Note: the PDK is modified. The flow below ran on IHP SG13G2 with a modified .lib file, in which the cells' delays, pin capacitances and power were randomly rescaled. The results are therefore not those of the original IHP SG13G2. The other PDK files (.lef, .gds, wire RC) are unchanged.

File: src/rtl/pe_noc_interface.sv
// PE <-> butterfly-tree NoC leaf interface: TX FWFT FIFO, RX 2-entry skid buffer, misroute flag.
// Optional PNI_STATS_EN adds 16-bit wrapping TX/RX transfer counters.
module pe_noc_interface #(
    parameter int unsigned DataWidth = 32,
    parameter int unsigned AddrWidth = 2,
    parameter int unsigned MyAddr    = 0,
    parameter int unsigned FifoDepth = 4
) (
    input  logic                           i_sclk,
    input  logic                           i_reset,
    input  logic [DataWidth-1:0]           i_pe_wr_data,
    input  logic [AddrWidth-1:0]           i_pe_wr_addr,
    input  logic                           i_pe_wr_valid,
    output logic                           o_pe_wr_ready,
    output logic [DataWidth+AddrWidth-1:0] o_noc_data,
    output logic                           o_noc_data_valid,
    input  logic                           i_noc_data_ready,
    input  logic [DataWidth+AddrWidth-1:0] i_noc_data,
    input  logic                           i_noc_data_valid,
    output logic                           o_noc_data_ready,
    output logic [DataWidth-1:0]           o_pe_rd_data,
    output logic                           o_pe_rd_valid,
    input  logic                           i_pe_rd_ready,
    output logic [$clog2(FifoDepth):0]     o_tx_level,
    output logic                           o_err_misroute
`ifdef PNI_STATS_EN
    ,
    output logic [15:0]                    o_tx_count,
    output logic [15:0]                    o_rx_count
`endif
);

    localparam int unsigned FlitWidth = DataWidth + AddrWidth;
    localparam int unsigned PtrWidth  = $clog2(FifoDepth);
    localparam int unsigned LvlWidth  = PtrWidth + 1;

    localparam logic [LvlWidth-1:0]  LvlFull = LvlWidth'(FifoDepth);
    localparam logic [AddrWidth-1:0] OwnAddr = AddrWidth'(MyAddr);

    // ------------------------------------------------------------------
    // TX FIFO
    // ------------------------------------------------------------------
    logic [FlitWidth-1:0] tx_mem_q [FifoDepth];
    logic [PtrWidth-1:0]  tx_wr_ptr_q, tx_wr_ptr_d;
    logic [PtrWidth-1:0]  tx_rd_ptr_q, tx_rd_ptr_d;
    logic [LvlWidth-1:0]  tx_level_q, tx_level_d;
    logic                 tx_push;
    logic                 tx_pop;

    // Handshake outputs come from registered state only, forced low during reset.
    always_comb begin
        o_pe_wr_ready    = ~i_reset && (tx_level_q < LvlFull);
        o_noc_data_valid = ~i_reset && (tx_level_q != '0);
        o_noc_data       = tx_mem_q[tx_rd_ptr_q];
        o_tx_level       = tx_level_q;
    end

    always_comb begin
        tx_push     = i_pe_wr_valid & o_pe_wr_ready;
        tx_pop      = o_noc_data_valid & i_noc_data_ready;
        tx_wr_ptr_d = tx_wr_ptr_q;
        tx_rd_ptr_d = tx_rd_ptr_q;
        tx_level_d  = tx_level_q;
        if (tx_push) begin
            tx_wr_ptr_d = tx_wr_ptr_q + PtrWidth'(1);
        end
        if (tx_pop) begin
            tx_rd_ptr_d = tx_rd_ptr_q + PtrWidth'(1);
        end
        unique case ({tx_push, tx_pop})
            2'b10:   tx_level_d = tx_level_q + LvlWidth'(1);
            2'b01:   tx_level_d = tx_level_q - LvlWidth'(1);
            default: tx_level_d = tx_level_q;
        endcase
    end

    // Storage is cleared on reset so the FWFT data output is never X.
    always_ff @(posedge i_sclk) begin
        if (i_reset) begin
            for (int i = 0; i < int'(FifoDepth); i++) begin
                tx_mem_q[i] <= '0;
            end
            tx_wr_ptr_q <= '0;
            tx_rd_ptr_q <= '0;
            tx_level_q  <= '0;
        end else begin
            if (tx_push) begin
                tx_mem_q[tx_wr_ptr_q] <= {i_pe_wr_addr, i_pe_wr_data};
            end
            tx_wr_ptr_q <= tx_wr_ptr_d;
            tx_rd_ptr_q <= tx_rd_ptr_d;
            tx_level_q  <= tx_level_d;
        end
    end

    // ------------------------------------------------------------------
    // RX skid buffer
    // ------------------------------------------------------------------
    logic [DataWidth-1:0] rx_ent0_q, rx_ent0_d;
    logic [DataWidth-1:0] rx_ent1_q, rx_ent1_d;
    logic [1:0]           rx_cnt_q, rx_cnt_d;
    logic                 rx_accept;
    logic                 rx_deliver;
    logic [AddrWidth-1:0] rx_addr;
    logic [DataWidth-1:0] rx_payload;
    logic                 err_misroute_q, err_misroute_d;

    always_comb begin
        o_noc_data_ready = ~i_reset && (rx_cnt_q != 2'd2);
        o_pe_rd_valid    = ~i_reset && (rx_cnt_q != 2'd0);
        o_pe_rd_data     = rx_ent0_q;
        o_err_misroute   = err_misroute_q;
    end

    always_comb begin
        rx_addr    = i_noc_data[FlitWidth-1:DataWidth];
        rx_payload = i_noc_data[DataWidth-1:0];
        rx_accept  = i_noc_data_valid & o_noc_data_ready;
        rx_deliver = o_pe_rd_valid & i_pe_rd_ready;
        rx_ent0_d  = rx_ent0_q;
        rx_ent1_d  = rx_ent1_q;
        rx_cnt_d   = rx_cnt_q;
        unique case (rx_cnt_q)
            2'd0: begin
                if (rx_accept) begin
                    rx_ent0_d = rx_payload;
                    rx_cnt_d  = 2'd1;
                end
            end
            2'd1: begin
                if (rx_accept && rx_deliver) begin
                    rx_ent0_d = rx_payload;
                end else if (rx_accept) begin
                    rx_ent1_d = rx_payload;
                    rx_cnt_d  = 2'd2;
                end else if (rx_deliver) begin
                    rx_cnt_d  = 2'd0;
                end
            end
            2'd2: begin
                // Ready is low when full, so only a delivery can happen here.
                if (rx_deliver) begin
                    rx_ent0_d = rx_ent1_q;
                    rx_cnt_d  = 2'd1;
                end
            end
            default: rx_cnt_d = 2'd0;
        endcase
        err_misroute_d = err_misroute_q | (rx_accept && (rx_addr != OwnAddr));
    end

    always_ff @(posedge i_sclk) begin
        if (i_reset) begin
            rx_ent0_q      <= '0;
            rx_ent1_q      <= '0;
            rx_cnt_q       <= 2'd0;
            err_misroute_q <= 1'b0;
        end else begin
            rx_ent0_q      <= rx_ent0_d;
            rx_ent1_q      <= rx_ent1_d;
            rx_cnt_q       <= rx_cnt_d;
            err_misroute_q <= err_misroute_d;
        end
    end

    // ------------------------------------------------------------------
    // Transfer statistics
    // ------------------------------------------------------------------
`ifdef PNI_STATS_EN
    logic [15:0] tx_count_q, tx_count_d;
    logic [15:0] rx_count_q, rx_count_d;

    always_comb begin
        tx_count_d = tx_pop     ? tx_count_q + 16'd1 : tx_count_q;
        rx_count_d = rx_deliver ? rx_count_q + 16'd1 : rx_count_q;
        o_tx_count = tx_count_q;
        o_rx_count = rx_count_q;
    end

    always_ff @(posedge i_sclk) begin
        if (i_reset) begin
            tx_count_q <= 16'd0;
            rx_count_q <= 16'd0;
        end else begin
            tx_count_q <= tx_count_d;
            rx_count_q <= rx_count_d;
        end
    end
`else
    // No statistics counters in this build.
`endif

endmodule

File: config.mk
export PLATFORM = ihp-sg13g2
export DESIGN_NAME = pe_noc_interface
export DESIGN_NICKNAME = d
export VERILOG_FILES = /design/src/rtl/pe_noc_interface.sv
export SDC_FILE = /design/constraint.sdc
export NUM_CORES = 1
export LEC_CHECK = 0
export BUFFER_PORTS_ARGS = -buffer_cell sg13g2_buf_1
export CELL_PAD_IN_SITES_DETAIL_PLACEMENT = 1
export CELL_PAD_IN_SITES_GLOBAL_PLACEMENT = 2
export CORE_ASPECT_RATIO = 0.6
export CORE_MARGIN = 25
export CORE_UTILIZATION = 44
export CTS_BUF_LIST = sg13g2_buf_16
export DETAILED_ROUTE_END_ITERATION = 10
export LIB_FILES = /design/modified/sg13g2_stdcell_typ_1p20V_25C.lib
export PLACE_DENSITY_LB_ADDON = 0.05
export SLEW_MARGIN = 10
export SYNTH_ARGS = -nofsm -noshare
export SYNTH_HDL_FRONTEND = slang
export SYNTH_SLANG_ARGS = --single-unit
File: constraint.sdc
create_clock -name i_sclk -period 2.7 [get_ports i_sclk]
set_input_delay 0.405 -clock i_sclk [delete_from_list [all_inputs] [get_ports i_sclk]]
set_output_delay 0.405 -clock i_sclk [all_outputs]
set_load 0.1 [all_outputs]
File: ihp-sg13g2_excerpts/config.mk
# Some lines of ihp-sg13g2/config.mk
# The design's config.mk overrides what is set with ?=.
export DONT_USE_CELLS += \
sg13g2_lgcp_1 \
sg13g2_sighold \
sg13g2_slgcp_1 \
sg13g2_dfrbp_2
export IO_PLACER_V ?= Metal2
export IO_PLACER_H ?= Metal3
export CORE_MARGIN ?= 17.5
export PLACE_DENSITY ?= 0.65
export MIN_ROUTING_LAYER    ?= Metal2
export MAX_ROUTING_LAYER    ?= Metal5
File: ihp-sg13g2_excerpts/tech.lef
# Some lines of ihp-sg13g2/lef/sg13g2_tech.lef
LAYER Metal2
  TYPE ROUTING ;
  DIRECTION VERTICAL ;
  PITCH 0.48 ;
  WIDTH 0.20 ;
END Metal2
LAYER Metal3
  TYPE ROUTING ;
  DIRECTION HORIZONTAL ;
  PITCH 0.42 ;
  WIDTH 0.20 ;
END Metal3
LAYER Metal4
  TYPE ROUTING ;
  DIRECTION VERTICAL ;
  PITCH 0.48 ;
  WIDTH 0.20 ;
END Metal4
LAYER Metal5
  TYPE ROUTING ;
  DIRECTION HORIZONTAL ;
  PITCH 0.42 ;
  WIDTH 0.20 ;
END Metal5
# Some lines of ihp-sg13g2/lef/sg13g2_stdcell.lef
SITE CoreSite
  CLASS CORE ;
  SIZE 0.48 BY 3.78 ;
END CoreSite
File: ihp-sg13g2_excerpts/setRC.tcl
# Some lines of ihp-sg13g2/setRC.tcl
# kohm/um and pF/um, for estimates until the routed wires are extracted.
set_layer_rc -layer Metal2 -resistance 2.53519E-03 -capacitance 1.69121E-04
set_layer_rc -layer Metal3 -resistance 1.54329E-03 -capacitance 1.82832E-04
set_layer_rc -layer Metal4 -resistance 6.31424E-04 -capacitance 1.66454E-04
set_layer_rc -layer Metal5 -resistance 6.84051E-04 -capacitance 8.57431E-05
set_wire_rc -signal -resistance 2.07259E-03 -capacitance 1.73072E-04
set_wire_rc -clock -resistance 2.48603E-03 -capacitance 1.44812E-04
File: ihp-sg13g2_excerpts/modified/cells.lib
/* modified .lib (not the original values) */
/* Excerpt of the modified library that the flow read. Cells: for some kinds of gate, the type with
   the most total area after synthesis of the first run. It also covers part of the worst setup path
   after synthesis of the first run. Delay tables are given for some arcs of that path, cut to the
   rows and columns near its slews and loads. Further tables are examples, with their first few
   index points only. Everything else is left out. */
/* /design/modified/sg13g2_stdcell_typ_1p20V_25C.lib (modified) */
library (sg13g2_stdcell_typ_1p20V_25C) {
  delay_model : table_lookup;
  capacitive_load_unit (1,pf);
  leakage_power_unit : "1pW";
  time_unit : "1ns";
  voltage_unit : "1V";
  input_threshold_pct_fall : 50;
  input_threshold_pct_rise : 50;
  nom_voltage : 1.2;
  output_threshold_pct_fall : 50;
  output_threshold_pct_rise : 50;
  slew_lower_threshold_pct_fall : 20;
  slew_lower_threshold_pct_rise : 20;
  slew_upper_threshold_pct_fall : 80;
  slew_upper_threshold_pct_rise : 80;
  power_lut_template (POWER_7x7ds1) {
    variable_1 : input_transition_time;
    variable_2 : total_output_net_capacitance;
  }
  lu_table_template (TIMING_DELAY_7x7ds1) {
    variable_1 : input_net_transition;
    variable_2 : total_output_net_capacitance;
  }
  power_lut_template (passive_POWER_7x1ds1) {
    variable_1 : input_transition_time;
  }
  cell (sg13g2_a21oi_1) {
    area : 9.072;
    cell_leakage_power : 85.8578;
    pin (Y) {
      direction : "output";
      function : "!((A1*A2)+B1)";
      timing () {
        related_pin : "A1";
        timing_sense : negative_unate;
        timing_type : combinational;
        cell_rise (TIMING_DELAY_7x7ds1) {
          index_1 ("0.0186, 0.0966");
          index_2 ("0.001, 0.0234");
          values ( \
            "0.0928822, 0.353832", \
            "0.143843, 0.418101" \
          );
        }
      }
    }
    pin (A1) {
      direction : "input";
      capacitance : 0.00301392;
      rise_capacitance : 0.00298592;
      fall_capacitance : 0.00304192;
    }
    pin (A2) {
      direction : "input";
      capacitance : 0.00304949;
      rise_capacitance : 0.00309582;
      fall_capacitance : 0.00300316;
    }
    pin (B1) {
      direction : "input";
      capacitance : 0.00287829;
      rise_capacitance : 0.0029488;
      fall_capacitance : 0.00280779;
    }
  }
  cell (sg13g2_and3_1) {
    area : 12.7008;
    cell_leakage_power : 71.8644;
    pin (X) {
      direction : "output";
      function : "(A*B*C)";
      timing () {
        related_pin : "A";
        timing_sense : positive_unate;
        timing_type : combinational;
        cell_rise (TIMING_DELAY_7x7ds1) {
          index_1 ("0.0186, 0.0966");
          index_2 ("0.001, 0.0234, 0.039");
          values ( \
            "0.179801, 0.331016, 0.418942", \
            "0.2434, 0.395636, 0.484138" \
          );
        }
      }
    }
    pin (A) {
      direction : "input";
      capacitance : 0.00220608;
      rise_capacitance : 0.00219988;
      fall_capacitance : 0.00221226;
    }
    pin (B) {
      direction : "input";
      capacitance : 0.00218754;
      rise_capacitance : 0.00222418;
      fall_capacitance : 0.00215089;
    }
    pin (C) {
      direction : "input";
      capacitance : 0.00219456;
      rise_capacitance : 0.00224165;
      fall_capacitance : 0.00214746;
    }
  }
  cell (sg13g2_buf_1) {
    area : 7.2576;
    cell_leakage_power : 61.7775;
    pin (X) {
      direction : "output";
      function : "A";
      timing () {
        related_pin : "A";
        timing_sense : positive_unate;
        timing_type : combinational;
        cell_fall (TIMING_DELAY_7x7ds1) {
          index_1 ("0.0186, 0.0966, 0.174");
          index_2 ("0.0234, 0.039");
          values ( \
            "0.14889, 0.197028", \
            "0.196148, 0.244377", \
            "0.22558, 0.27396" \
          );
        }
      }
    }
    pin (A) {
      direction : "input";
      capacitance : 0.00201442;
      rise_capacitance : 0.00204053;
      fall_capacitance : 0.0019883;
    }
  }
  cell (sg13g2_buf_2) {
    area : 9.072;
    pin (X) {
      direction : "output";
      function : "A";
      timing () {
        related_pin : "A";
        timing_sense : positive_unate;
        timing_type : combinational;
        cell_fall (TIMING_DELAY_7x7ds1) {
          index_1 ("0.0186, 0.0966");
          index_2 ("0.001, 0.0468, 0.078");
          values ( \
            "0.0842458, 0.169144, 0.217634", \
            "0.134314, 0.221006, 0.269613" \
          );
        }
      }
    }
    pin (A) {
      direction : "input";
      capacitance : 0.00233114;
      rise_capacitance : 0.00237007;
      fall_capacitance : 0.00229221;
    }
  }
  cell (sg13g2_buf_4) {
    area : 14.5152;
    pin (X) {
      direction : "output";
      function : "A";
      timing () {
        related_pin : "A";
        timing_sense : positive_unate;
        timing_type : combinational;
        cell_fall (TIMING_DELAY_7x7ds1) {
          index_1 ("0.0186, 0.0966");
          index_2 ("0.001, 0.0936");
          values ( \
            "0.0861735, 0.174771", \
            "0.137786, 0.227776" \
          );
        }
      }
    }
    pin (A) {
      direction : "input";
      capacitance : 0.00329491;
      rise_capacitance : 0.00343469;
      fall_capacitance : 0.00315515;
    }
  }
  cell (sg13g2_dfrbpq_1) {
    area : 48.9888;
    cell_leakage_power : 229.732;
    pin (Q) {
      direction : "output";
      function : "IQ";
      timing () {
        related_pin : "CLK";
        timing_sense : non_unate;
        timing_type : rising_edge;
        cell_rise (TIMING_DELAY_7x7ds1) {
          index_1 ("0.0186, 0.0966");
          index_2 ("0.001, 0.0234");
          values ( \
            "0.2204, 0.312394", \
            "0.273375, 0.36618" \
          );
        }
      }
    }
    pin (CLK) {
      direction : "input";
      capacitance : 0.00252041;
      rise_capacitance : 0.00270211;
      fall_capacitance : 0.00230842;
      internal_power () {
        rise_power (passive_POWER_7x1ds1) {
          index_1 ("0.0186, 0.0966, 0.174");
          values ( \
            "0.0123724, 0.0119398, 0.0119693" \
          );
        }
      }
    }
    pin (D) {
      direction : "input";
      capacitance : 0.00129185;
      rise_capacitance : 0.00128267;
      fall_capacitance : 0.00130105;
    }
    pin (RESET_B) {
      direction : "input";
      capacitance : 0.00462886;
      rise_capacitance : 0.0046379;
      fall_capacitance : 0.00462133;
    }
    ff (IQ,IQN) {
      clear : "RESET_B'";
      clocked_on : "CLK";
      next_state : "D";
    }
  }
  cell (sg13g2_inv_1) {
    area : 5.4432;
    cell_leakage_power : 32.1316;
    pin (Y) {
      direction : "output";
      function : "!(A)";
      timing () {
        related_pin : "A";
        timing_sense : negative_unate;
        timing_type : combinational;
        cell_rise (TIMING_DELAY_7x7ds1) {
          index_1 ("0.0186, 0.0966");
          index_2 ("0.001, 0.0234, 0.039");
          values ( \
            "0.0287906, 0.118856, 0.179392", \
            "0.0557668, 0.178331, 0.241279" \
          );
        }
      }
    }
    pin (A) {
      direction : "input";
      capacitance : 0.0026954;
      rise_capacitance : 0.00274405;
      fall_capacitance : 0.00264677;
    }
  }
  cell (sg13g2_mux2_1) {
    area : 18.144;
    cell_leakage_power : 123.169;
    pin (X) {
      direction : "output";
      function : "(!S*A0)+(S*A1)";
      timing () {
        related_pin : "A0";
        timing_sense : positive_unate;
        timing_type : combinational;
        cell_rise (TIMING_DELAY_7x7ds1) {
          index_1 ("0.0186, 0.0966, 0.174");
          index_2 ("0.001, 0.0234");
          values ( \
            "0.104979, 0.198819", \
            "0.152169, 0.246451", \
            "0.184282, 0.27975" \
          );
        }
      }
      internal_power () {
        related_pin : "S";
        rise_power (POWER_7x7ds1) {
          index_1 ("0.0186, 0.0966, 0.174");
          index_2 ("0.001, 0.0234, 0.039");
          values ( \
            "0.00671681, 0.00699845, 0.0070188", \
            "0.00664922, 0.00691658, 0.0069598", \
            "0.00662613, 0.0068411, 0.00688668" \
          );
        }
      }
    }
    pin (A0) {
      direction : "input";
      capacitance : 0.00225225;
      rise_capacitance : 0.00228664;
      fall_capacitance : 0.00221784;
    }
    pin (A1) {
      direction : "input";
      capacitance : 0.00233653;
      rise_capacitance : 0.00237079;
      fall_capacitance : 0.00230228;
    }
    pin (S) {
      direction : "input";
      capacitance : 0.00409075;
      rise_capacitance : 0.00412824;
      fall_capacitance : 0.00405326;
    }
  }
  cell (sg13g2_nand2_1) {
    area : 7.2576;
    cell_leakage_power : 49.5598;
    pin (Y) {
      direction : "output";
      function : "!(A*B)";
      timing () {
        related_pin : "A";
        timing_sense : negative_unate;
        timing_type : combinational;
        cell_rise (TIMING_DELAY_7x7ds1) {
          index_1 ("0.0186, 0.0966, 0.174");
          index_2 ("0.001, 0.0234, 0.039");
          values ( \
            "0.0313508, 0.119867, 0.179532", \
            "0.0603137, 0.178728, 0.240522", \
            "0.0747674, 0.225365, 0.294539" \
          );
        }
      }
      internal_power () {
        related_pin : "B";
        rise_power (POWER_7x7ds1) {
          index_1 ("0.0186, 0.0966, 0.174");
          index_2 ("0.001, 0.0234");
          values ( \
            "0.0015537, 0.00167122", \
            "0.00143219, 0.00156279", \
            "0.00152486, 0.00151367" \
          );
        }
      }
    }
    pin (A) {
      direction : "input";
      capacitance : 0.00222217;
      rise_capacitance : 0.00225428;
      fall_capacitance : 0.00219005;
    }
    pin (B) {
      direction : "input";
      capacitance : 0.00229315;
      rise_capacitance : 0.00238394;
      fall_capacitance : 0.00220235;
    }
  }
  cell (sg13g2_nor2_1) {
    area : 7.2576;
    pin (Y) {
      direction : "output";
      function : "!(A+B)";
      timing () {
        related_pin : "B";
        timing_sense : negative_unate;
        timing_type : combinational;
        cell_rise (TIMING_DELAY_7x7ds1) {
          index_1 ("0.0186, 0.0966, 0.174");
          index_2 ("0.0648, 0.108, 0.18");
          values ( \
            "0.690511, 1.11254, 1.81516", \
            "0.751669, 1.17441, 1.87784", \
            "0.810279, 1.23291, 1.938" \
          );
        }
      }
    }
    pin (A) {
      direction : "input";
      capacitance : 0.00297987;
      rise_capacitance : 0.00295194;
      fall_capacitance : 0.0030078;
    }
    pin (B) {
      direction : "input";
      capacitance : 0.00286068;
      rise_capacitance : 0.00293291;
      fall_capacitance : 0.00278843;
    }
  }
  cell (sg13g2_nor2b_1) {
    area : 9.072;
    cell_leakage_power : 82.0625;
    pin (Y) {
      direction : "output";
      function : "!(A+!B_N)";
    }
    pin (A) {
      direction : "input";
      capacitance : 0.00286501;
      rise_capacitance : 0.00293743;
      fall_capacitance : 0.00279259;
    }
    pin (B_N) {
      direction : "input";
      capacitance : 0.00222061;
      rise_capacitance : 0.00225021;
      fall_capacitance : 0.00219103;
    }
  }
  cell (sg13g2_o21ai_1) {
    area : 9.072;
    cell_leakage_power : 103.845;
    pin (Y) {
      direction : "output";
      function : "!((A1+A2)*B1)";
      timing () {
        related_pin : "A1";
        timing_sense : negative_unate;
        timing_type : combinational;
        cell_rise (TIMING_DELAY_7x7ds1) {
          index_1 ("0.0186, 0.0966");
          index_2 ("0.001, 0.0234, 0.039");
          values ( \
            "0.0701836, 0.234808, 0.347533", \
            "0.100116, 0.268834, 0.381856" \
          );
        }
      }
    }
    pin (A1) {
      direction : "input";
      capacitance : 0.00316926;
      rise_capacitance : 0.00325633;
      fall_capacitance : 0.00308218;
    }
    pin (A2) {
      direction : "input";
      capacitance : 0.00314016;
      rise_capacitance : 0.00331589;
      fall_capacitance : 0.00296444;
    }
    pin (B1) {
      direction : "input";
      capacitance : 0.00301705;
      rise_capacitance : 0.00310164;
      fall_capacitance : 0.00293246;
    }
  }
  cell (sg13g2_or3_1) {
    area : 12.7008;
    cell_leakage_power : 64.6192;
    pin (X) {
      direction : "output";
      function : "(A+B+C)";
      timing () {
        related_pin : "A";
        timing_sense : positive_unate;
        timing_type : combinational;
        cell_rise (TIMING_DELAY_7x7ds1) {
          index_1 ("0.0186, 0.0966, 0.174");
          index_2 ("0.001, 0.0234, 0.039");
          values ( \
            "0.0684298, 0.140129, 0.186461", \
            "0.111769, 0.183886, 0.230176", \
            "0.141233, 0.214508, 0.260758" \
          );
        }
      }
    }
    pin (A) {
      direction : "input";
      capacitance : 0.00228292;
      rise_capacitance : 0.00229223;
      fall_capacitance : 0.00227362;
    }
    pin (B) {
      direction : "input";
      capacitance : 0.00222431;
      rise_capacitance : 0.00225665;
      fall_capacitance : 0.00219197;
    }
    pin (C) {
      direction : "input";
      capacitance : 0.00211471;
      rise_capacitance : 0.00219946;
      fall_capacitance : 0.00202997;
    }
  }
  cell (sg13g2_tiehi) {
    area : 7.2576;
    cell_leakage_power : 52.8402;
    pin (L_HI) {
      direction : "output";
      function : "1";
    }
  }
  cell (sg13g2_xnor2_1) {
    area : 14.5152;
    cell_leakage_power : 97.3835;
    pin (Y) {
      direction : "output";
      function : "!(A^B)";
      timing () {
        related_pin : "A";
        timing_sense : non_unate;
        timing_type : combinational;
        cell_rise (TIMING_DELAY_7x7ds1) {
          index_1 ("0.0186, 0.0966");
          index_2 ("0.001, 0.0234");
          values ( \
            "0.0641874, 0.21997", \
            "0.0966866, 0.257928" \
          );
        }
      }
    }
    pin (A) {
      direction : "input";
      capacitance : 0.00466609;
      rise_capacitance : 0.00469363;
      fall_capacitance : 0.00463854;
    }
    pin (B) {
      direction : "input";
      capacitance : 0.0042233;
      rise_capacitance : 0.00424098;
      fall_capacitance : 0.00420562;
    }
  }
}
(results with the modified .lib)
After elaboration in Yosys (flattened, before gate mapping) --
Memories as Yosys holds them, arrays and structs flattened. A register that Yosys moved wholly into a read port is not among the register bits. Cells that the tools add are included.
Storage, ports and cells: register bits 74, RAM bits 136, bits of input ports 74, output and inout bits 74, word-level logic and storage cells 67, memories kept 1
Operators by class: add/subtract/negate cells 4, $lt $le $gt $ge 1, eq/ne operators 10, multiplexer cells 21, bitwise operators 7, reductions and logical operators 16
Memory list:
- tx_mem_q | words 4, width 34, read ports 1, clocked after Yosys merged registers in 1, write ports 4, RTL line 43 | logic [FlitWidth-1:0] tx_mem_q [FifoDepth];
Operators by type and width (number):
- 2-to-1 mux 32 bit | 3
- one-hot mux 32 bit (3 select lines) | 1
- 2-to-1 mux 34 bit | 1
- OR reduction 34 bit | 1
- 2-to-1 mux 2 bit | 8
- inequality test 2 bit (second input constant) | 5
- AND reduction 4 bit | 2
- logical AND 1 bit | 6
- 2-to-1 mux 1 bit | 6
- one-hot mux 2 bit (3 select lines) | 1
- one-hot mux 3 bit (2 select lines) | 1
- nonzero test 2 bit | 3
- nonzero test 3 bit | 2
- adder 2 x 1 -> 2 bit (second input constant) | 2
- bitwise AND 1 bit | 4
- == test 2 x 1 -> 1 bit (second input constant) | 2
- == test 2 bit (second input constant) | 2
- adder 3 x 1 -> 3 bit (second input constant) | 1
- < comparator 3 bit (second input constant) | 1
- inequality test 3 bit (second input constant) | 1
- AND reduction 3 bit | 1
- subtractor 3 x 1 -> 3 bit (second input constant) | 1
- zero test 2 bit | 1
- NOT 1 bit | 2
- OR 1 bit | 1

Depth between registers and ports, before layout --
Gate-level depths: netlist of the first run.
depth after elaboration 8, depth in mapped cells 7, depth with buffers taken out 4

Worst setup path after synthesis of the first run --
OpenSTA, ideal clock, no wires.
kind input port to output port, start input port i_reset, end output port o_pe_wr_ready, data arrival time 2.141 ns, data required time 2.295 ns, slack 0.154 ns, cell stages on the path 5, buffers on the path 4, cells stage by stage buf_2 buf_4 buf_1 buf_1 nor2_1
On the way: longest elaborated chain between the ends 2
RTL lines:
- start, declared | RTL line 10 | input logic i_reset,
- NOT 1 bit | RTL line 52 | o_pe_wr_ready = ~i_reset && (tx_level_q < LvlFull);
- logical AND 1 bit | RTL line 52
- end, declared | RTL line 14 | output logic o_pe_wr_ready,
Every way passes these cells.

Cells and area after synthesis of the first run, for the excerpt's cell types --
Cells by type:
- dfrbpq_1 | number 212, total area 10385.6 µm²
- mux2_1 | number 132, total area 2395.0 µm²
- nand2_1 | number 170, total area 1233.8 µm²
- nor2b_1 | number 107, total area 970.7 µm²
- a21oi_1 | number 74, total area 671.3 µm²
- o21ai_1 | number 37, total area 335.7 µm²
- buf_1 | number 37, total area 268.5 µm²
- buf_2 | number 20, total area 181.4 µm²
- buf_4 | number 10, total area 145.2 µm²
- nor2_1 | number 13, total area 94.3 µm²
- xnor2_1 | number 3, total area 43.5 µm²
- inv_1 | number 3, total area 16.3 µm²
- and3_1 | number 1, total area 12.7 µm²
- or3_1 | number 1, total area 12.7 µm²
- tiehi | number 1, total area 7.3 µm²
- types not in the excerpt (17) | number 104, total area 2179.0 µm²
- total | number 925, total area 18953.1 µm²

Worst setup path after synthesis of the first run, arc by arc --
OpenSTA, ideal clock, no wires.
Start of the path: kind input port to output port, arrival at the input port 0.4050 ns
Arcs:
- buf_2 | arc A->X, edge in and out fall->fall, input slew 0.0000 ns, fanout 4, load 0.0113 pF, arc delay 0.0913 ns, arrival at the output 0.4963 ns
- buf_4 | arc A->X, edge in and out fall->fall, input slew 0.0415 ns, fanout 10, load 0.0276 pF, arc delay 0.1270 ns, arrival at the output 0.6233 ns
- buf_1 | arc A->X, edge in and out fall->fall, input slew 0.0503 ns, fanout 10, load 0.0239 pF, arc delay 0.1696 ns, arrival at the output 0.7929 ns
- buf_1 | arc A->X, edge in and out fall->fall, input slew 0.1125 ns, fanout 10, load 0.0296 pF, arc delay 0.2215 ns, arrival at the output 1.0144 ns
- nor2_1 | arc B->Y, edge in and out fall->rise, input slew 0.1368 ns, fanout 1, load 0.1000 pF, arc delay 1.1265 ns, arrival at the output 2.1409 ns
End of the path: data arrival time 2.1409 ns, data required time 2.2950 ns, slack 0.1541 ns

(results with the modified .lib)
==> results of run 1 <==
==> layer usage <==
metal / wire length [um] / vias up / global-route usage [%]
Metal5: 0 / - / 0
Metal3: 17200 / 21 / 12.3
Metal2: 20300 / 3198 / 17.0
Metal1: - / 3972 / -
Metal4: 83 / 0 / 0
==> sequential cells by signal, indices dropped and copies added (netlist names), named ones only <==
name / flops
rx_ent1_q: 32
rx_cnt_q: 2
tx_wr_ptr_q: 2
o_err_misroute: 1
o_pe_rd_data: 32
tx_mem_q: 136
tx_rd_ptr_q: 2
o_tx_level: 3
==> worst max-delay path, stage by stage (launching register included) <==
cell and delay, ns:
dfrbpq_1 0.51, buf_1 0.26, buf_1 0.34, mux4_1 0.28
buf_2 0.29
==> cell type report <==
| type | instances | area share [%] |
|---|---|---|
| tie | 212 | 6.54 |
| sequential | 212 | 44.1 |
| multi-input combinational | 631 | 32.6 |
| clock buffer | 33 | 6.36 |
| clock inverter | 1 | 0.0463 |
| inverter | 3 | 0.0694 |
| timing repair buffer | 258 | 10.3 |
==> placed cells by master, fill, tap and decap left out <==
| cell | n |
|---|---|
| dfrbpq_1 | 212 |
| tiehi | 212 |
| buf_1 | 200 |
| nand2_1 | 170 |
| mux2_1 | 132 |
| nor2b_1 | 107 |
| a21oi_1 | 74 |
| nand2b_1 | 40 |
| o21ai_1 | 37 |
| mux4_1 | 34 |
| buf_16 | 33 |
| buf_8 | 30 |
| buf_2 | 28 |
| nor2_1 | 13 |
| nor3_1 | 3 |
| xnor2_1 | 3 |
| inv_1 | 3 |
| nor2b_2 | 2 |
| a22oi_1 | 2 |
| nand3b_1 | 2 |
| mux2_2 | 2 |
| nand2b_2 | 1 |
| nor3_2 | 1 |
| or3_1 | 1 |
| nor2_2 | 1 |
| or2_1 | 1 |
| and3_1 | 1 |
| nand3_1 | 1 |
| nor4_1 | 1 |
| xor2_1 | 1 |
| a221oi_1 | 1 |
| inv_4 | 1 |
==> logic make-up after synthesis <==
group | after synthesis | share of synthesized area [%]
AO/OA/AOI/OAI | 114 | 5.50
flip-flops | 212 | 54.8
multiplexers | 168 | 19.7
AND/OR/NAND/NOR | 345 | 15.0
other | 1 | 0.0383
buffers and inverters | 81 | 4.71
XOR/XNOR | 4 | 0.306
==> through the flow <==
stage	setup slack, ns	hold slack [ns]
finish	0.265	0.317
global route	0.0737	0.318
detailed placement	0.315	0.398
global placement	0.386	0.397
floorplan	0.154	0.376
CTS	0.171	0.293
==> power groups by stage <==
stage | registers (uW) | logic [uW] | clock network, uW
2_1_floorplan | 5180 | 528 | 0
3_3_place_gp | 5050 | 908 | 0
3_5_place_dp | 5050 | 913 | 0
4_1_cts | 5000 | 916 | 3000
5_1_grt | 5010 | 967 | 3110
6_report | 5000 | 907 | 2960
==> final timing paths <==
check / from / endpoint / slack, ns / cells after the start
setup reg to reg: tx_wr_ptr_q[0] / tx_mem_q[3][5] / 0.60 / 5
hold reg to reg: tx_mem_q[2][30] / tx_mem_q[2][30] / 0.41 / 2
setup / recovery: flip-flop / o_noc_data[8] / 0.26 / 4
hold / removal: i_pe_wr_data[30] / tx_mem_q[2][30] / 0.32 / 3
==> impl_metrics.csv, run 1 <==
group,metric,value,unit
layout,stdcell_area,23500,um2
layout,nets,1424,
die,fp.coreArea,42400,um2
route,drtPass1Iterations,4,
timing,worst_slew_pin_slew,0.743,ns
route,post_drt_wl_per_cell,27.8,um
layout,syn_to_final_growth,24.1,%
die,die_height,211,um
power,p_clk_share,33.4,%
timing,period_needed,2.44,ns
die,die_width,318,um
global_routing,gr-total-overflow,0,
die,start_util,44.7,%
placed_design,hpwl,29.3,mm
clocking,cts_made_buffers,32,
setup_path,cp_data_arrival_time,2.03,ns
timing,finalHoldViolCount,0,
die,dieArea,67000,um2
route,postRouteAntennaNets,0,
timing,rsz0062_at_grt,"no",
power,combPwrFrac,10.2,%
timing,min_period_over_period,90.2,%
setup_path,path_class,"reg -> out",
timing,max_freq,411,MHz
placed_design,dpl_cell_area,22000,um2
route,drtIter0Drc,253,
layout,nFillCells,2690,
global_routing,track_usage,7.21,%
logic_synthesis,yosysTopAreaCellShare,54.8,%
power,pwr-share-seq,56.4,%
clocking,cts_setup_buffers,0,
power,internal_power,7390,uW
setup_path,startpoint_type,"flip-flop",
timing,drv_fanout,0,
clocking,cts.sinks,212,
route,drcViolationCount,0,
logic_synthesis,netlist_top_cells_count,"dfrbpq_1, nand2_1, mux2_1",
placed_design,dp.cells,1316,
timing,final.setup_skew,0.00693,ns
logic_synthesis,synthDistinctLibCells,32,
layout,drive_gt1_share,7.33,%
setup_path,path_max_fanout,8,
layout,regArea,10400,um2
clocking,root_buffer,"buf_16",
run_status,outcome,"finished, final reports clean",
power,p_total,8870,uW
logic_synthesis,netlist.top_cell.by_area,"dfrbpq_1",
clocking,cts.hold.buffers_added,0,
timing,worst_slew_margin_rel,70.4,%
die,tapCellCount,0,
power,power_density,377,nW/um2
logic_synthesis,synthTopCellsByArea,"dfrbpq_1, mux2_1, mux4_1, nand2_1, nor2b_1",
power,p_switching,1480,uW
clocking,cts_tree,"built",
clocking,worstSkewPairLatency,0.35,ns
placed_design,portBuffers,147,
logic_synthesis,synth_area,19000,um2
logic_synthesis,syn_inst,925,
clocking,ctsResizeCount,0,
timing,tns,0,ns
worst_hold_path,hp-class,"in -> reg",
route,num_vias,7191,
logic_synthesis,yosysMostFrequentCell,"dfrbpq_1",
global_routing,grt_pass1_wl,58.0,mm
logic_synthesis,ys_seq_area_share,54.8,%
clocking,cts.path.max_buffers,3,
setup_path,crit_required,2.30,ns
logic_synthesis,ys_seq_elements,212,
global_routing,grt_pass1_vias,8249,
logic_synthesis,synth.avg_cell_area,20.5,um2
power,swShare,16.7,%
job,drv_cap,0,
route,viasPerCell,5.33,
global_routing,grt_max_degree,9,
clocking,clkSlewWorstSetupHoldPaths,0.04,ns
die,num_rows,42,
layout,multi_input_area,7670,um2
layout,diodes,0,
layout,fin_cells,1350,
clocking,cts.htree.levels,2,
setup_path,cp-end-kind,"output port",
power,p_leak,0.989,uW
timing,drv_slew,0,
global_routing,grt_antenna_before_repair,0,
layout,postLayoutCoreUtil,55.4,%
die,pin_count,148,
timing,setup_viol,0,
route,routed_wl,37.5,mm
power,ir_drop,8.35,mV
placed_design,routabilityCongestion,0.508,
logic_synthesis,synth_warnings,1,
logic_synthesis,synth_ff_type,"dfrbpq_1",
No activity file was read; power rests on OpenSTA's default activity.
==> run 2, diff against run 1 <==
==> constraint.sdc (replaced) <==
create_clock -name i_sclk -period 2.7 [get_ports i_sclk]
set_input_delay 0.81 -clock i_sclk [delete_from_list [all_inputs] [get_ports i_sclk]]
set_output_delay 0.81 -clock i_sclk [all_outputs]
set_load 0.1 [all_outputs]
(results with the modified .lib)
==> impl_metrics.csv, run 2 (same netlist as run 1, synthesis figures left out) <==
group,metric,value,unit
run_status,outcome,"finished, final reports clean",
worst_hold_path,worstHoldStart,"tx_mem_q[2][10]",
clocking,cts_made_buffers,32,
global_routing,grt_pass1_vias,8319,
power,p_total,8930,uW
route,wl_metal2,20.2,mm
global_routing,grt_max_degree,9,
global_routing,grt_pass1_wl,58.8,mm
clocking,cts.sinks,212,
clocking,cts.path.max_buffers,3,
setup_path,path_class,"reg -> out",
setup_path,startpoint_type,"flip-flop",
timing,drv_slew,0,
layout,stdcell_area,24000,um2
layout,diodes,0,
timing,worst_slew_pin_slew,0.611,ns
setup_path,cp_slowest_cell,"mux4_1",
timing,setup_viol,0,
layout,top_register,"tx_mem_q",
placed_design,portBuffers,147,
setup_path,path_max_fanout,6,
setup_path,cp-end-kind,"output port",
die,dieArea,67000,um2
die,die_height,211,um
timing,finalHoldViolCount,0,
route,dr_wl_metal3,17.5,mm
timing,rsz0062_at_grt,"no",
clocking,root_buffer,"buf_16",
timing,tns,0,ns
setup_path,r2r_cells,7,
die,pin_count,148,
route,postRouteAntennaNets,0,
timing,max_freq,391,MHz
die,fp.coreArea,42400,um2
placed_design,dpl_cell_area,22500,um2
setup_path,cp_data_arrival_time,1.75,ns
timing,final.setup_skew,0.00519,ns
job,drv_cap,0,
placed_design,routabilityCongestion,0.512,
worst_hold_path,hp-class,"reg -> reg",
timing,min_period_over_period,94.7,%
setup_path,crit_chain,"buf_2, buf_4, mux4_1, buf_8",
route,metal4_length,110,um
setup_path,r2r_start,"o_tx_level[2]",
clocking,cts.htree.levels,2,
timing,drv_fanout,0,
setup_path,crit_required,1.89,ns
layout,syn_to_final_growth,26.6,%
route,post_drt_wl_per_cell,27.9,um
route,routed_wl,37.9,mm
setup_path,r2r_slack,0.58,ns
route,drcViolationCount,0,
global_routing,gr-total-overflow,0,
route,drtPass1Iterations,4,
power,ir_drop,8.34,mV
power,p_leak,0.977,uW
die,start_util,44.7,%
layout,layout.cells.most_common_list,"dfrbpq_1, tiehi, buf_1",
route,viasPerCell,5.34,
clocking,cts_tree,"built",
power,power_density,372,nW/um2
die,tapCellCount,0,
global_routing,grt_antenna_before_repair,0,
clocking,clkSlewWorstSetupHoldPaths,0.03,ns
setup_path,r2r_end,"tx_mem_q[3][5]",
die,die_width,318,um
layout,nets,1431,
layout,largest_register_ffs,136,
setup_path,endpoint,"o_noc_data[10]",
placed_design,hpwl,29.7,mm
setup_path,max_stage_delay,0.40,ns
timing,period_needed,2.56,ns
timing,holdWs,0.416,ns
layout,drive_gt1_share,8.84,%
clocking,worstSkewPairLatency,0.36,ns
route,drtIter0Drc,196,
global_routing,track_usage,7.36,%
die,num_rows,42,
timing,worst_slew_margin_rel,75.6,%
route,num_vias,7240,
run 2: cell types whose count changed in the layout (fill, tap and decap cells not counted), sizes merged:
cell | before | now
buf | 291 | 298
run 2: how the worst min path moves through the flow:
stage / slack, ns / end / depth (start not counted)
2_1_floorplan: 0.38 / tx_mem_q[2][10] / 2
3_3_place_gp: 0.39 / tx_mem_q[2][20] / 2
3_5_place_dp: 0.40 / tx_mem_q[2][4] / 2
4_1_cts: 0.42 / tx_mem_q[2][3] / 2
5_1_grt: 0.44 / tx_mem_q[2][31] / 2
6_report: 0.42 / tx_mem_q[2][10] / 2
run 2: per-stage QoR:
stage,cells,setup slack [ns],utilization [%]
finish,1357,0.144,56.5
global route,1357,0.0192,56.5
CTS,1357,0.00468,56.5
detailed placement,1323,0.150,52.9
global placement,1323,0.257,52.9
floorplan,1136,0.0224,-
run 2: timing repair:
item	CTS	global route
setup buffers	0	0
pin swaps	0	0
endpoints found under the hold margin	0	0
endpoints found under the setup margin	6	4
hold buffers	0	0
resized for setup	2	2
run 2: power by group:
group | total, uW | switching (uW) | internal [uW]
combinational | 962 | 575 | 387
sequential | 5000 | 42.8 | 4960
clock | 2970 | 881 | 2090
run 2: worst max-delay path: cells and delay by family, from the launching register on:
family	cells	cell delay, ns
flip-flops	1	0.29
buffers and inverters	3	0.70
multiplexers	1	0.40
run 2: layout make-up:
type	count	area, um2
inverters	3	16.3
tie cells	212	1540
clock inverters	1	10.9
clock buffers	33	1500
fillers	2624	18500
flip-flops and latches	212	10400
multi-input cells	631	7680
repair buffers	265	2860
run 2: per-layer routing:
| layer | track usage (%) | share of wire, % | vias to the layer above |
|---|---|---|---|
| Metal3 | 12.6 | 46 | 19 |
| Metal1 | - | - | 3989 |
| Metal2 | 17.3 | 53 | 3232 |
| Metal5 | 0 | 0 | - |
| Metal4 | 0 | 0.29 | 0 |
==> run 3, diff against run 2 <==
--- a/config.mk
+++ b/config.mk
@@ -5,12 +5,13 @@
 export SDC_FILE = /design/constraint.sdc
 export NUM_CORES = 1
 export LEC_CHECK = 0
+export ABC_AREA = 1
 export BUFFER_PORTS_ARGS = -buffer_cell sg13g2_buf_1
 export CELL_PAD_IN_SITES_DETAIL_PLACEMENT = 1
 export CELL_PAD_IN_SITES_GLOBAL_PLACEMENT = 2
 export CORE_ASPECT_RATIO = 0.6
 export CORE_MARGIN = 25
-export CORE_UTILIZATION = 44
+export CORE_UTILIZATION = 41
 export CTS_BUF_LIST = sg13g2_buf_16
 export DETAILED_ROUTE_END_ITERATION = 10
 export LIB_FILES = /design/modified/sg13g2_stdcell_typ_1p20V_25C.lib
(results with the modified .lib)
==> impl_metrics.csv, run 3 <==
group,metric,value,unit
layout,postLayoutCoreUtil,54.7,%
clocking,cts.sinks,212,
route,drtIter0Drc,361,
placed_design,routabilityCongestion,0.507,
setup_path,cp-end-kind,"output port",
clocking,cts_tree,"built",
power,internal_power,7380,uW
clocking,cts_made_buffers,32,
logic_synthesis,synthDistinctLibCells,25,
global_routing,grt_pass1_wl,66.6,mm
layout,syn_to_final_growth,30.3,%
die,pin_count,148,
clocking,root_buffer,"buf_16",
route,postRouteAntennaNets,0,
route,dr_wl_metal3,20.5,mm
timing,drv_fanout,0,
placed_design,dp_slack,-0.0117,ns
global_routing,grt_antenna_before_repair,0,
global_routing,gr-total-overflow,0,
global_routing,grt_max_degree,9,
power,p_switching,1580,uW
power,pwr-share-seq,56.0,%
setup_path,cp_top_family,"buffers and inverters",
timing,period_needed,2.58,ns
clocking,clkSlewWorstSetupHoldPaths,0.03,ns
route,routed_wl,43.1,mm
route,viasPerCell,5.18,
die,tapCellCount,0,
logic_synthesis,netlist_top_cells_count,"o21ai_1, dfrbpq_1, nand2_1",
setup_path,startpoint_type,"flip-flop",
die,start_util,42.0,%
placed_design,hpwl,34.2,mm
logic_synthesis,yosysMostFrequentCell,"o21ai_1",
route,metal4_length,179,um
setup_path,max_stage_delay,0.32,ns
logic_synthesis,yosysTopAreaCellShare,55.1,%
layout,nets,1749,
die,num_rows,43,
logic_synthesis,synth.avg_cell_area,15.5,um2
power,combPwrFrac,10.8,%
logic_synthesis,synth_warnings,1,
setup_path,path_buf_inv,5,
setup_path,path_class,"reg -> out",
power,ir_drop,9.04,mV
placed_design,portBuffers,147,
route,wl_metal2,22.5,mm
layout,drive_gt1_share,13.0,%
route,drtPass1Iterations,5,
power,swShare,17.6,%
run_status,outcome,"finished, final reports clean",
logic_synthesis,netlist.top_cell.by_area,"dfrbpq_1",
timing,worst_slew_margin_rel,75.2,%
timing,setup_viol,0,
setup_path,crit_required,1.89,ns
timing,final.setup_skew,0.00590,ns
timing,holdWs,0.400,ns
clocking,cts.htree.levels,2,
timing,max_freq,388,MHz
layout,top_register,"tx_mem_q",
timing,drv_slew,0,
global_routing,track_usage,7.85,%
clocking,cts.path.max_buffers,3,
global_routing,grt_pass1_vias,9715,
route,num_vias,8681,
logic_synthesis,synth_ff_type,"dfrbpq_1",
logic_synthesis,synth_area,18800,um2
setup_path,r2r_slack,0.50,ns
timing,finalHoldViolCount,0,
setup_path,cp_common_cell,"buf_8",
logic_synthesis,synthTopCellsByArea,"dfrbpq_1, o21ai_1, nand2_1, a21oi_1, inv_1",
die,fp.coreArea,44900,um2
setup_path,cp_slowest_cell,"dfrbpq_2",
layout,layout_commonest_cell,"o21ai_1",
job,drv_cap,0,
route,highest_layer,"Metal5",
clocking,worstSkewPairLatency,0.36,ns
setup_path,path_max_fanout,8,
timing,setup_ws,0.125,ns
logic_synthesis,ys_seq_area_share,55.1,%
setup_path,cp_data_arrival_time,1.77,ns
layout,layout.cells.most_common_list,"o21ai_1, buf_1, tiehi",
power,power_density,365,nW/um2
route,drcViolationCount,0,
power,p_leak,1.05,uW
layout,diodes,0,
worst_hold_path,hp-class,"reg -> reg",
timing,worst_slew_pin_slew,0.621,ns
timing,min_period_over_period,95.4,%
layout,largest_register_ffs,136,
setup_path,crit_chain,"inv_4, buf_16, buf_8, buf_4, o21ai_1, a21oi_2, nor2_2, buf_8",
power,p_clk_share,33.2,%
die,dieArea,70600,um2
die,die_width,327,um
logic_synthesis,syn_inst,1214,
die,die_height,216,um
route,post_drt_wl_per_cell,25.7,um
logic_synthesis,ys_seq_elements,212,
-- run 3: cell count changes after synthesis, sizes merged, moves of 4 or more --
cell / delta
mux2: -132
nor3: -4
nand2: +12
inv: +159
mux4: -34
buf: +9
o21ai: +213
a21oi: +30
nor2: +27
nand2b: +15
a21o: +35
nor2b: -77
nand3: +44
-- run 3: through the flow --
step           power, uW  std cells  instance area [um2]  setup TNS, ns
3_5_place_dp        6010       1638                22600        -0.0469
2_1_floorplan       5680       1425                20500              0
3_3_place_gp        5990       1638                22600              0
5_1_grt             9210       1675                24500         -0.106
4_1_cts             8980       1673                24200        -0.0640
6_report            8960       1675                24500              0
-- run 3: logic make-up after synthesis --
| logic type | share of synthesized area (%) |
|---|---|
| flops | 55.1 |
| xor+xnor | 0.0771 |
| mux | 0.193 |
| other cells | 0.0385 |
| compound gates | 19.5 |
| buf+inv | 9.68 |
| simple gates | 15.4 |
-- run 3: worst min-delay path: stages (launching register included) --
cell      delay, ns
dfrbpq_1       0.25
nand2_1        0.06
o21ai_1        0.04
-- run 3: metal layers --
metal	global-route usage, %	up-vias
Metal1	-	4794
Metal2	17.7	3854
Metal3	14.0	31
Metal4	0	2
Metal5	0	-
-- run 3: final cells by class --
class                           count  area, um2
Fill cell                        3050      20300
Clock buffer                       33       1500
Inverter                          162        918
Tie cell                          212       1540
Clock inverter                      1       10.9
Sequential cell                   212      10400
Multi-Input combinational cell    752       6940
Timing Repair Buffer              303       3250
-- run 3: power groups by stage --
stage | Clock [uW] | Sequential, uW | Combinational (uW)
4_1_cts | 3010 | 5010 | 954
5_1_grt | 3130 | 5020 | 1050
2_1_floorplan | 0 | 5180 | 491
3_5_place_dp | 0 | 5060 | 942
6_report | 2980 | 5020 | 970
3_3_place_gp | 0 | 5060 | 931
-- run 3: path summary, 6_finish.rpt --
| kind | startpoint | end | depth (start not counted) |
|---|---|---|---|
| max | flip-flop | o_noc_data[28] | 8 |
| min | tx_mem_q[1][30] | tx_mem_q[1][30] | 2 |
| max reg2reg | rx_cnt_q[0] | o_pe_rd_data[16] | 11 |
| min reg2reg | tx_mem_q[1][30] | tx_mem_q[1][30] | 2 |
-- run 3: repair_timing --
item,4_1_cts,5_1_grt
gates resized for setup,27,53
hold buffers,0,0
endpoints found under the setup margin,31,34
pin swaps,6,20
setup buffers,1,2
